--- src/rtl/seg_display_scan.sv ---
// seg_display_scan: binary-to-BCD double-dabble converter feeding a multiplexed
// common-anode 7-segment scanner with leading-zero blanking, per-digit blink,
// overflow dashes and a raw-glyph text mode.
// Ports: clk_500Hz/rst (async, active-high); value/load/busy conversion handshake;
//        text_mode/glyphs/lz_blank/blink_mask display controls; seg/an registered
//        active-low outputs (digit 0 = leftmost = an[0]).
module seg_display_scan #(
  parameter int NUM_DIGITS = 4,
  parameter int VALUE_W    = 14,
  parameter int BLINK_HALF = 125
) (
  input  logic                    clk_500Hz,
  input  logic                    rst,
  input  logic [VALUE_W-1:0]      value,
  input  logic                    load,
  output logic                    busy,
  input  logic                    text_mode,
  input  logic [7*NUM_DIGITS-1:0] glyphs,
  input  logic                    lz_blank,
  input  logic [NUM_DIGITS-1:0]   blink_mask,
  output logic [6:0]              seg,
  output logic [NUM_DIGITS-1:0]   an
);

  localparam int BW  = 4 * NUM_DIGITS;
  localparam int CW  = $clog2(VALUE_W + 1);
  localparam int KW  = (NUM_DIGITS > 1) ? $clog2(NUM_DIGITS) : 1;
  localparam int BCW = (BLINK_HALF > 1) ? $clog2(BLINK_HALF) : 1;

  function automatic logic [63:0] pow10(input int n);
    logic [63:0] r;
    r = 64'd1;
    for (int i = 0; i < n; i++) r = r * 64'd10;
    return r;
  endfunction

  // Largest value that fits in NUM_DIGITS decimal digits.
  localparam logic [63:0] MAX_DEC = pow10(NUM_DIGITS) - 64'd1;

  localparam logic [6:0] SEG_OFF  = 7'b1111111;
  localparam logic [6:0] SEG_DASH = 7'b0111111;

  function automatic logic [6:0] decode(input logic [3:0] d);
    case (d)
      4'd0:    return 7'b1000000;
      4'd1:    return 7'b1111001;
      4'd2:    return 7'b0100100;
      4'd3:    return 7'b0110000;
      4'd4:    return 7'b0011001;
      4'd5:    return 7'b0010010;
      4'd6:    return 7'b0000010;
      4'd7:    return 7'b1111000;
      4'd8:    return 7'b0000000;
      4'd9:    return 7'b0011000;
      default: return SEG_OFF;
    endcase
  endfunction

  // ---------------------------------------------------------------------------
  // Double-dabble converter
  // ---------------------------------------------------------------------------
  typedef enum logic {IDLE, SHIFT} state_t;

  state_t             state, state_nx;
  logic [VALUE_W-1:0] shreg, shreg_nx;
  logic [BW-1:0]      bcd, bcd_nx, bcd_adj;
  logic [BW-1:0]      disp, disp_nx;
  logic               ovf_pend, ovf_pend_nx;
  logic               ovf, ovf_nx;
  logic [CW-1:0]      cnt, cnt_nx;

  always_ff @(posedge clk_500Hz or posedge rst) begin
    if (rst) begin
      state    <= IDLE;
      shreg    <= '0;
      bcd      <= '0;
      disp     <= '0;
      ovf_pend <= 1'b0;
      ovf      <= 1'b0;
      cnt      <= '0;
    end else begin
      state    <= state_nx;
      shreg    <= shreg_nx;
      bcd      <= bcd_nx;
      disp     <= disp_nx;
      ovf_pend <= ovf_pend_nx;
      ovf      <= ovf_nx;
      cnt      <= cnt_nx;
    end
  end

  always_comb begin
    state_nx    = state;
    shreg_nx    = shreg;
    bcd_nx      = bcd;
    disp_nx     = disp;
    ovf_pend_nx = ovf_pend;
    ovf_nx      = ovf;
    cnt_nx      = cnt;
    bcd_adj     = bcd;

    for (int j = 0; j < NUM_DIGITS; j++) begin
      if (bcd[4*j +: 4] >= 4'd5) bcd_adj[4*j +: 4] = bcd[4*j +: 4] + 4'd3;
    end

    case (state)
      IDLE: begin
        if (load) begin
          shreg_nx    = value;
          bcd_nx      = '0;
          ovf_pend_nx = (64'(value) > MAX_DEC);
          cnt_nx      = CW'(VALUE_W);
          state_nx    = SHIFT;
        end
      end
      SHIFT: begin
        // The top bit of the adjusted BCD falls off; overflow is tracked by ovf_pend.
        {bcd_nx, shreg_nx} = {bcd_adj[BW-2:0], shreg, 1'b0};
        cnt_nx = cnt - CW'(1);
        if (cnt == CW'(1)) begin
          disp_nx  = bcd_nx;
          ovf_nx   = ovf_pend;
          state_nx = IDLE;
        end
      end
      default: state_nx = IDLE;
    endcase
  end

  assign busy = (state == SHIFT);

  // ---------------------------------------------------------------------------
  // Blink timebase and digit scanner
  // ---------------------------------------------------------------------------
  logic [KW-1:0]         k;
  logic [BCW-1:0]        bcnt;
  logic                  phase;      // 1 = visible half of the blink period
  logic                  zero_run;
  logic [6:0]            glyph_arr [NUM_DIGITS];
  logic [NUM_DIGITS-1:0] an_nx;

  always_comb begin
    zero_run = 1'b1;
    an_nx    = '1;
    for (int i = 0; i < NUM_DIGITS; i++) begin
      // disp holds the most significant digit in its top nibble.
      zero_run = zero_run & (disp[4*(NUM_DIGITS-1-i) +: 4] == 4'd0);
      if (blink_mask[i] && !phase)
        glyph_arr[i] = SEG_OFF;
      else if (text_mode)
        glyph_arr[i] = glyphs[7*i +: 7];
      else if (ovf)
        glyph_arr[i] = SEG_DASH;
      else if (lz_blank && (i < NUM_DIGITS - 1) && zero_run)
        glyph_arr[i] = SEG_OFF;
      else
        glyph_arr[i] = decode(disp[4*(NUM_DIGITS-1-i) +: 4]);
      an_nx[i] = (k != KW'(i));
    end
  end

  always_ff @(posedge clk_500Hz or posedge rst) begin
    if (rst) begin
      k     <= '0;
      an    <= '1;
      seg   <= SEG_OFF;
      bcnt  <= '0;
      phase <= 1'b1;
    end else begin
      an  <= an_nx;
      seg <= glyph_arr[k];
      k   <= (k == KW'(NUM_DIGITS - 1)) ? '0 : k + KW'(1);
      if (bcnt == BCW'(BLINK_HALF - 1)) begin
        bcnt  <= '0;
        phase <= ~phase;
      end else begin
        bcnt <= bcnt + BCW'(1);
      end
    end
  end

endmodule

--- config.mk ---
export PLATFORM = ihp-sg13g2
export DESIGN_NAME = seg_display_scan
export DESIGN_NICKNAME = d
export VERILOG_FILES = /design/src/rtl/seg_display_scan.sv
export SDC_FILE = /design/constraint.sdc
export NUM_CORES = 1
export LEC_CHECK = 0
export BUFFER_PORTS_ARGS = -buffer_cell sg13g2_buf_2
export CELL_PAD_IN_SITES_DETAIL_PLACEMENT = 2
export CELL_PAD_IN_SITES_GLOBAL_PLACEMENT = 2
export CORE_UTILIZATION = 40
export DETAILED_ROUTE_END_ITERATION = 6
export PLACE_DENSITY = 0.94
export SLEW_MARGIN = 15
export SYNTH_ARGS = -nofsm -noshare
export SYNTH_HDL_FRONTEND = slang
export SYNTH_SLANG_ARGS = --single-unit
--- constraint.sdc ---
create_clock -name clk_500Hz -period 5.55 [get_ports clk_500Hz]
set_input_delay 0.8325 -clock clk_500Hz [delete_from_list [all_inputs] [get_ports clk_500Hz]]
set_output_delay 0.8325 -clock clk_500Hz [all_outputs]
set_load 0.03 [all_outputs]
# ---- Yosys cells after proc, flatten, opt, wreduce, memory -nomap -nowiden
# Memories as Yosys holds them, arrays and structs flattened.
# Cells that the tools add are included.
dict set report word_totals {
  elab_cells 88
  output_inout_bits 12
  memories 4
  mem_bits_ro 448
  in_bits 51
  reg_bits 74
}
# name depth word_bits rd rd_clocked_by_memory_dff write_ports line_no
set mem_list {}
lappend mem_list {{(name not given)} 16 7 1 0 0 44} ;# case (d)
lappend mem_list {{(name not given)} 16 7 1 0 0 44}
lappend mem_list {{(name not given)} 16 7 1 0 0 44}
lappend mem_list {{(name not given)} 16 7 1 0 0 44}
dict set report op_classes {
  n_reduce_logical 14
  n_addsub 7
  eq_ne 7
  bitwise_logic 5
  magnitude_cmp 6
  muxes 33
}
# cell n
set op_table {}
lappend op_table {{$mux 7} 18}
lappend op_table {{$pmux 16 s2} 1}
lappend op_table {{$pmux 14 s2} 1}
lappend op_table {{$ge 4x3->1 const B} 4}
lappend op_table {{$mux 16} 1}
lappend op_table {{$mux 4} 4}
lappend op_table {{$bmux 7 s2} 1}
lappend op_table {{$gt 14x14->1 const B} 1}
lappend op_table {{$mux 14} 1}
lappend op_table {{$add 4x2->4 const B} 3}
lappend op_table {{$logic_not 4->1} 3}
lappend op_table {{$pmux 4 s2} 1}
lappend op_table {{$add 7x1->7 const B} 1}
lappend op_table {{$eq 7x7->1 const B} 1}
lappend op_table {{$logic_and 1x1->1} 7}
lappend op_table {{$ne 2x2->1 const B} 3}
lappend op_table {{$eq 4x1->1 const B} 1}
lappend op_table {{$reduce_and 2->1} 2}
lappend op_table {{$sub 4x1->4 const B} 1}
lappend op_table {{$add 3x2->3 const B} 1}
lappend op_table {{$ge 3x3->1 const B} 1}
lappend op_table {{$mux 3} 1}
lappend op_table {{$not 2->3} 1}
lappend op_table {{$add 2x1->2 const B} 1}
lappend op_table {{9 further kinds} 12}

# ---- Longest topological paths before layout
# Gate-level depths: netlist (run 1).
dict set report logic_depth {
  depth_word 11
  ltp_mapped 7
  ltp_nobuf 6
}

# ---- Worst setup path before layout (run 1)
# No wires, ideal clock.
dict set report synth_path {
  kind {in2reg}
  startpoint {in lz_blank}
  endpoint {reg seg[1]}
  slack_ns 3.947
  required_ns 5.424
  arrival_time_ns 1.477
  path_buffers 0
  setup_ns 0.126
  path_stages 6
  cell_sequence {inv_1 -> nor4_2 -> nand3_1 -> a21o_1 -> a221oi_1 -> nor4_1}
}
dict set report synth_via {
  elab_chain_len 8
  elab_cells_between_ends 18
  cone_classes {mux (15); reduce/logical (3)}
}
# element line_no
set synth_lines {}
lappend synth_lines {{start: declaration} 19} ;# input logic lz_blank,
lappend synth_lines {{$logic_and 1x1->1} 154} ;# else if (lz_blank && (i < NUM_DIGITS - 1) && zero_run)
lappend synth_lines {{$mux 7} 154}
lappend synth_lines {{$mux 7} 152} ;# else if (ovf)
lappend synth_lines {{$mux 7} 150} ;# else if (text_mode)
lappend synth_lines {{$mux 7} 148} ;# if (blink_mask[i] && !phase)
lappend synth_lines {{$bmux 7 s2 (*)} 171} ;# seg <= glyph_arr[k];
lappend synth_lines {{$mux 7 (not written as such) (*) (2 in series)} 171}
lappend synth_lines {{end signal: assignment} 171}
lappend synth_lines {{end: declaration} 21} ;# output logic [6:0] seg,
# Every way passes the cells marked *; elsewhere a longest branch is shown, timed or not. The select of a mux whose other input is x is not followed.
# A chain may end at the register's enable or synchronous reset.

# ---- Worst setup path after layout (run 1)
dict set report layout_path {
  startpoint {in text_mode}
  endpoint {reg seg[1]}
}
dict set report layout_via {
  elab_chain_len 5
  elab_cells_between_ends 11
  cone_classes {mux (11)}
}
# element line_no
set layout_lines {}
lappend layout_lines {{start: declaration} 17} ;# input logic text_mode,
lappend layout_lines {{$mux 7} 150}
lappend layout_lines {{$mux 7} 148}
lappend layout_lines {{$bmux 7 s2 (*)} 171}
lappend layout_lines {{$mux 7 (not written as such) (*) (2 in series)} 171}
# Marks and branches as above.

==> key figures, run 1 <==
Status
  – Outcome: finished with violations
  – Violated checks: fanout limit

Clocking
  – Worst-Skew Late Latency: 0.29 ns
  – # hold bufs at CTS: 0
  – PostCTS Resize Cnt: 0
  – H-tree lvl count: 4
  – Clk root buf: buf_8
  – CTS buffer count: 17
  – Clock transition at path regs: 0.03 ns
  – Clk sinks: 74
  – CTS tree: built
  – Post-CTS setup buffers: 0
  – Maximum clock path buffer count: 2

Floorplanning
  – Tapcells: 0
  – Num ports: 63
  – Row cnt: 37
  – Die Span X: 177 um
  – Initial Utilization: 0.407
  – DIE AREA: 31200 um2
  – Core Area: 19700 um2
  – Die extent in y: 177 um

STA
  – Final setup fails: 0
  – Setup TNS: 0 ns
  – Fin Clk Skew: 0.00598 ns
  – Setup WS post-layout: 3.94 ns
  – Final hold vios: 0
  – Fmax: 620 MHz
  – Max-fanout violation count: 1
  – Unrepaired setup endpoints after global routing: false
  – Worst relative slew slack: 0.855
  – Period utilisation layout: 0.291
  – Final min period: 1.61 ns
  – Worst Tran Pin Value: 0.364 ns
  – Final Slew Violations: 0

Synthesis
  – Syn Std Cell Area: 8030 um2
  – Avg Cell Area, Syn: 14.1 um2
  – Yosys warning count: 1
  – Compound-gate portion of the synthesized area: 0.213
  – FF+latch count, synth: 74
  – Post-synthesis mux area share: 0.0158
  – Syn nets: 622
  – Simple-gate portion of the synthesized area: 0.221
  – Sequential cell area fraction in the yosys report: 0.451
  – Synthesized instance count: 571
  – Largest family of logic cells by synthesized area: simple AND/OR/NAND/NOR gates
  – Top FF cell, synth: dfrbpq_1
  – Cell variety after synth: 32
  – Xor/xnor share of the synthesized area: 0.0235

Worst hold path
  – Worst hold path type: flop to flop

Worst setup path
  – CP Cell Sequence: buf_2 > buf_1 > nand2_1 > o21ai_1 > a221oi_1 > nor4_1
  – CP Max Fanout: 8
  – Worst path arrival time: 1.74 ns
  – Worst setup EP type: flop
  – Worst-path cell with the longest stage delay: nor4_1
  – Kind of critical path: primary input to flop
  – Required time of the critical path: 5.67 ns
  – Crit path buf inv count: 2
  – Crit start category: primary input
  – CP max stage delay: 0.23 ns
  – Worst path top cell family by delay: simple AND/OR/NAND/NOR gates

Routing
  – Vias post-DR: 4309
  – Final ANT Viol Nets: 0
  – Final WL: 20500 um
  – DR iter-0 viols: 264
  – First-pass DRT Iterations: 4
  – Vias per inst: 6.55
  – Routed WL per cell: 31.2 um
  – DR DRC count: 0

Power and ir drop
  – Sw power: 0.000758 W
  – Logic pwr share: 0.296
  – Leakage: 693 nW
  – Flop pwr share: 0.449
  – Maximum vdd drop: 0.00203 V
  – Switching share of power: 0.312
  – Int Pwr: 0.00167 W
  – Clock share of power: 0.255
  – Pwr dens: 260 nW/um2

Final layout
  – # diodes: 0
  – Layout overhead on the synthesized area: 16.3%
  – Nets@finish: 705
  – Fraction of layout cells with a size suffix above 1: 0.128

GRT
  – Total gr overflow: 0
  – Initial antenna violation count: 0
  – GRT Total Usage: 0.0911
  – First-pass GRT wire length: 32300 um
  – Number of global-route vias before repair: 4609
  – Largest net degree at the start of global routing: 17

Place
  – Final HPWL DP: 15800 um
  – DP Worst Slack: 3.64 ns
  – Count of input and output buffers: 62
  – RePlAce Congestion: 0.489

Job
  – Max-cap violations: 0
==> registers in the layout, summed over array words and instances, names as in the netlist <==
register and cells:
ovf 1, seg 7, k 2, phase 1, busy 1, bcd 16
disp 16, an 4, ovf_pend 1, shreg 14, bcnt 7, cnt 4
==> cell usage after synthesis (2+ instances only) <==
cell      count  area, um2
o21ai_1      89        807
dfrbpq_1     74       3630
nand2_1      67        486
a21oi_1      64        581
inv_1        44        240
nor2_1       42        305
buf_1        34        247
and2_1       22        200
nand3_1      22        200
a22oi_1      16        174
nand2b_1     12        109
nor3_1       12        109
nor4_1       10        109
xor2_1       10        145
mux2_1        7        127
nor2b_1       7       63.5
a21o_1        6       76.2
or2_1         5       45.4
a221oi_1      4       58.1
buf_2         4       36.3
buf_4         4       58.1
xnor2_1       3       43.5
nand4_1       2       21.8
nor3_2        2       32.7
or3_1         2       25.4
==> power groups by stage <==
stage	sequential, W	combinational, W	clock [W]
after global placement	0.00108	0.000642	0
final	0.00109	0.000719	0.000619
after CTS	0.00109	0.000722	0.000627
after global routing	0.00111	0.000805	0.000648
after floorplan	0.00103	0.000556	0
after detailed placement	0.00109	0.000698	0
==> cell families after synthesis <==
family          Yosys count
mux                       7
simple gates            210
compound gates          180
buf+inv                  87
flops                    74
xor+xnor                 13
==> layout by cell type, fill, tap and decap left out, types with 2 or more instances in the layout <==
master,count
dfrbpq_1,74
a21oi_1,64
nand4_1,2
mux2_1,7
nand3_1,22
buf_1,45
nand2b_1,12
nor3_2,2
xor2_1,10
a21o_1,6
inv_1,50
and2_1,22
buf_16,16
xnor2_1,3
nand2_1,67
nor3_1,12
nor4_1,10
buf_2,62
a22oi_1,16
o21ai_1,89
a221oi_1,4
or3_1,2
or2_1,5
nor2b_1,7
nor2_1,42
==> worst paths after layout <==
kind / depth (start not counted) / slack, ns / start / endpoint
max: 6 / 3.94 / text_mode / seg[1]
min: 1 / 0.29 / bcnt[0] / bcnt[0]
max reg2reg: 7 / 4.10 / busy / shreg[4]
min reg2reg: 1 / 0.29 / bcnt[0] / bcnt[0]
max in group asynchronous: 5 / 3.96 / rst / cnt[1]
min in group asynchronous: 2 / 0.90 / rst / disp[5]
==> routing by layer <==
metal	track usage	vias to the layer above	routed length [um]
Metal2	0.252	2037	11300
Metal5	0	-	34
Metal3	0.124	111	8180
Metal4	0.00407	2	1020
Metal1	-	2159	-
==> per-stage QoR <==
stage               cell area [um2]  cells  hold WS (ns)   util  total power (W)
finish                         9340    658         0.288  0.473          0.00243
global route                   9340    658         0.309  0.473          0.00256
CTS                            9340    658         0.294  0.473          0.00244
detailed placement             8560    635         0.280  0.434          0.00179
global placement               8560    635         0.265  0.434          0.00172
floorplan                      8030    571         0.262      -          0.00158
==> area by class of cell <==
class	count	area [um2]
clock inverters	6	32.7
inverters	44	240
repair buffers	107	889
clock buffers	17	749
fillers	1288	10400
flip-flops and latches	74	3630
multi-input cells	410	3800
(Power assumes the default switching activity.)
==> inputs of run 2 (changes only) <==
--- a/config.mk
+++ b/config.mk
@@ -5,12 +5,13 @@
 export SDC_FILE = /design/constraint.sdc
 export NUM_CORES = 1
 export LEC_CHECK = 0
+export ABC_AREA = 1
 export BUFFER_PORTS_ARGS = -buffer_cell sg13g2_buf_2
 export CELL_PAD_IN_SITES_DETAIL_PLACEMENT = 2
 export CELL_PAD_IN_SITES_GLOBAL_PLACEMENT = 2
-export CORE_UTILIZATION = 40
+export CORE_UTILIZATION = 36
 export DETAILED_ROUTE_END_ITERATION = 6
-export PLACE_DENSITY = 0.94
+export PLACE_DENSITY = 0.89
 export SLEW_MARGIN = 15
 export SYNTH_ARGS = -nofsm -noshare
 export SYNTH_HDL_FRONTEND = slang
==> constraint.sdc (replaced) <==
create_clock -name clk_500Hz -period 1.6 [get_ports clk_500Hz]
set_input_delay 0.24 -clock clk_500Hz [delete_from_list [all_inputs] [get_ports clk_500Hz]]
set_output_delay 0.24 -clock clk_500Hz [all_outputs]
set_load 0.03 [all_outputs]
==> key figures, run 2 <==
GRT
  – Largest net degree at the start of global routing: 17 (unchanged)
  – Initial antenna violation count: 0 (unchanged)
  – Total gr overflow: 0 (unchanged)
  – GRT Total Usage: 0.0808 (-0.0102)
  – First-pass GRT wire length: 31100 um (-3.7%)
  – Number of global-route vias before repair: 4675 (+1.4%)

Routing
  – Metal3 wire length: 7580 um (-7.3%)
  – Vias post-DR: 4216 (-2.2%)
  – DR DRC count: 0 (unchanged)
  – Routed WL per cell: 27.2 um (-13%)
  – Vias per inst: 5.90 (-9.8%)
  – Final ANT Viol Nets: 0 (unchanged)
  – First-pass DRT Iterations: 4 (unchanged)
  – Metal4 WL: 263 um (-74%)
  – DR iter-0 viols: 214 (-19%)
  – Metal2 Wirelength: 11600 um (+3.0%)
  – Final WL: 19500 um (-5.1%)

Floorplanning
  – Num ports: 63 (unchanged)
  – DIE AREA: 33400 um2 (+7.0%)
  – Tapcells: 0 (unchanged)
  – Core Area: 21200 um2 (+7.2%)
  – Initial Utilization: 0.372 (-0.0356)
  – Row cnt: 38 (+2.7%)
  – Die Span X: 183 um (+3.4%)
  – Die extent in y: 183 um (+3.4%)

Worst setup path
  – Worst-path cell with the longest stage delay: dfrbpq_1
  – Worst path top cell family by delay: buffers and inverters
  – CP Cell Sequence: buf_1 > nand2_1 > nor4_1 > buf_1 > buf_1 > nand2_1 > o21ai_1
  – Crit path buf inv count: 3 (+1)
  – Crit start category: flop
  – CP max stage delay: 0.24 ns (about the same)
  – Worst setup EP type: flop
  – Worst path arrival time: 1.48 ns (-0.26 ns)
  – Top cell by count, worst path: buf_1
  – Required time of the critical path: 1.76 ns (-3.91 ns)
  – FF-to-FF Start: busy
  – CP Max Fanout: 8 (unchanged)
  – Kind of critical path: flop to flop
  – Critical Path Start: busy

Place
  – DP Worst Slack: 0.296 ns (-3.35 ns)
  – Placed insts: 691 (+8.8%)
  – Final HPWL DP: 15000 um (-5.4%)
  – Count of input and output buffers: 62 (unchanged)
  – RePlAce Congestion: 0.484 (-0.96%)

Power and ir drop
  – Pwr dens: 912 nW/um2 (+250%)
  – Switching share of power: 0.315 (+0.00274)
  – Clock share of power: 0.255 (about the same)
  – Flop pwr share: 0.449 (about the same)
  – Logic pwr share: 0.296 (about the same)
  – Sw power: 0.00268 W (+250%)
  – Maximum vdd drop: 0.0163 V (+700%)
  – Leakage: 771 nW (+11%)
  – Int Pwr: 0.00583 W (+250%)

STA
  – Unrepaired setup endpoints after global routing: false
  – Period utilisation layout: 0.827
  – Final Slew Violations: 0 (unchanged)
  – Worst relative slew slack: 0.868 (+0.0130)
  – Final setup fails: 0 (unchanged)
  – Worst hold slack: 0.129 ns (-0.159 ns)
  – Final hold vios: 0 (unchanged)
  – Setup TNS: 0 ns (unchanged)
  – Fin Clk Skew: 0.00459 ns (-0.00140 ns)
  – Final min period: 1.32 ns
  – Setup WS post-layout: 0.277 ns (-3.66 ns)
  – Worst Tran Pin Value: 0.331 ns (-0.0326 ns)
  – Fmax: 756 MHz
  – Max-fanout violation count: 1 (unchanged)

Synthesis
  – Yosys warning count: 1 (unchanged)
  – FF+latch count, synth: 74 (unchanged)
  – Sequential cell area fraction in the yosys report: 0.461 (+0.00976)
  – Most numerous cell in the Yosys netlist: nand2_1
  – Cell variety after synth: 27 (-16%)
  – Avg Cell Area, Syn: 12.9 um2 (-8.2%)
  – Top FF cell, synth: dfrbpq_1
  – Syn Std Cell Area: 7860 um2 (-2.1%)
  – Ranking of synthesized cells by area: dfrbpq_1, nand2_1, o21ai_1, inv_1, nor2_1
  – Top-area cell type share of the netlist area: 0.461 (+0.00976)
  – Synth cell count leaders: nand2_1, inv_1, dfrbpq_1
  – Synthesized instance count: 609 (+6.7%)
  – Syn nets: 660 (+6.1%)
  – Cell taking the most area after synthesis: dfrbpq_1

Worst hold path
  – HP Start: value[0]
  – Worst hold path type: primary input to flop

Clocking
  – Clock transition at path regs: 0.03 ns (about the same)
  – CTS tree: built
  – # hold bufs at CTS: 0 (unchanged)
  – Maximum clock path buffer count: 2 (unchanged)
  – CTS buffer count: 17 (unchanged)
  – Worst-Skew Late Latency: 0.30 ns (about the same)
  – PostCTS Resize Cnt: 0 (unchanged)
  – H-tree lvl count: 4 (unchanged)
  – Clk root buf: buf_8
  – Clk sinks: 74 (unchanged)
  – Post-CTS setup buffers: 0 (unchanged)

Final layout
  – # diodes: 0 (unchanged)
  – Commonest non-fill, non-tap cells in the layout: nand2_1, inv_1, dfrbpq_1, o21ai_1, buf_2
  – Layout Cells excl Fill: 714 (+8.5%)
  – Commonest non-fill, non-tap cell in the layout: nand2_1
  – Largest regs: bcd (16), disp (16), shreg (14)
  – Layout overhead on the synthesized area: 18.7%
  – Fraction of layout cells with a size suffix above 1: 0.141 (+0.0138)
  – Nets@finish: 761 (+7.9%)

Status
  – Outcome: finished with violations
  – Violated checks: fanout limit

Job
  – Max-cap violations: 0 (unchanged)
==> run 2: cell count changes after synthesis, sizes merged, moves of 8 or more <==
cell	previous run	this run
nand2	67	175
inv	44	93
a21oi	65	34
buf	43	15
and2	22	0
o21ai	89	71
nand3	22	38
a22oi	16	4
nor2	43	55
xor2	10	1
nor4	11	3
==> run 2: kinds of logic (layout without fill, tap and decap cells) <==
logic type / after synthesis / count (layout) / share of synthesized area
AO/OA/AOI/OAI: 110 / 110 / 0.128
XOR/XNOR: 8 / 8 / 0.0148
AND/OR/NAND/NOR: 309 / 309 / 0.312
buffers and inverters: 108 / 213 / 0.0835
flip-flops: 74 / 74 / 0.461
==> run 2: final cells by class <==
class,instances,area (um2)
fillers,1465,11800
flip-flops and latches,74,3630
multi-input cells,427,3580
repair buffers,97,818
clock buffers,17,749
inverters,93,526
clock inverters,6,32.7
==> run 2: final timing paths <==
| path | to | slack [ns] | cells after the start |
|---|---|---|---|
| hold reg to reg | bcnt[0] | 0.27 | 1 |
| setup reg to reg | disp[9] | 0.28 | 7 |
| hold / removal | shreg[0] | 0.13 | 3 |
| min in group asynchronous | disp[7] | 0.29 | 3 |
| max in group asynchronous | shreg[4] | 0.94 | 4 |
| setup / recovery | disp[9] | 0.28 | 7 |
==> run 2: power by group through the flow <==
stage / combinational (W) / clock [W] / sequential [W]
floorplan: 0.00177 / 0 / 0.00372
global placement: 0.00229 / 0 / 0.00378
detailed placement: 0.00246 / 0 / 0.00382
CTS: 0.00254 / 0.00220 / 0.00381
global route: 0.00288 / 0.00226 / 0.00388
finish: 0.00252 / 0.00217 / 0.00382
==> run 2: through the flow <==
step | cell area [um2] | util | power, W
3_3_place_gp | 8550 | 0.404 | 0.00607
2_1_floorplan | 7870 | - | 0.00549
5_1_grt | 9330 | 0.441 | 0.00902
3_5_place_dp | 8550 | 0.404 | 0.00628
4_1_cts | 9330 | 0.441 | 0.00856
6_report | 9330 | 0.441 | 0.00851
==> run 2: worst min-delay path: cells and delay by family <==
family                 cells  cell delay [ns]
AOI/OAI and AO/OA          1             0.06
buffers and inverters      2             0.09
==> run 2: per-layer routing <==
metal   vias to the layer above  track usage  share of wire
Metal2                     1983        0.223           0.60
Metal4                        0            0          0.014
Metal5                        -            0              0
Metal3                       39        0.113           0.39
Metal1                     2194            -              -
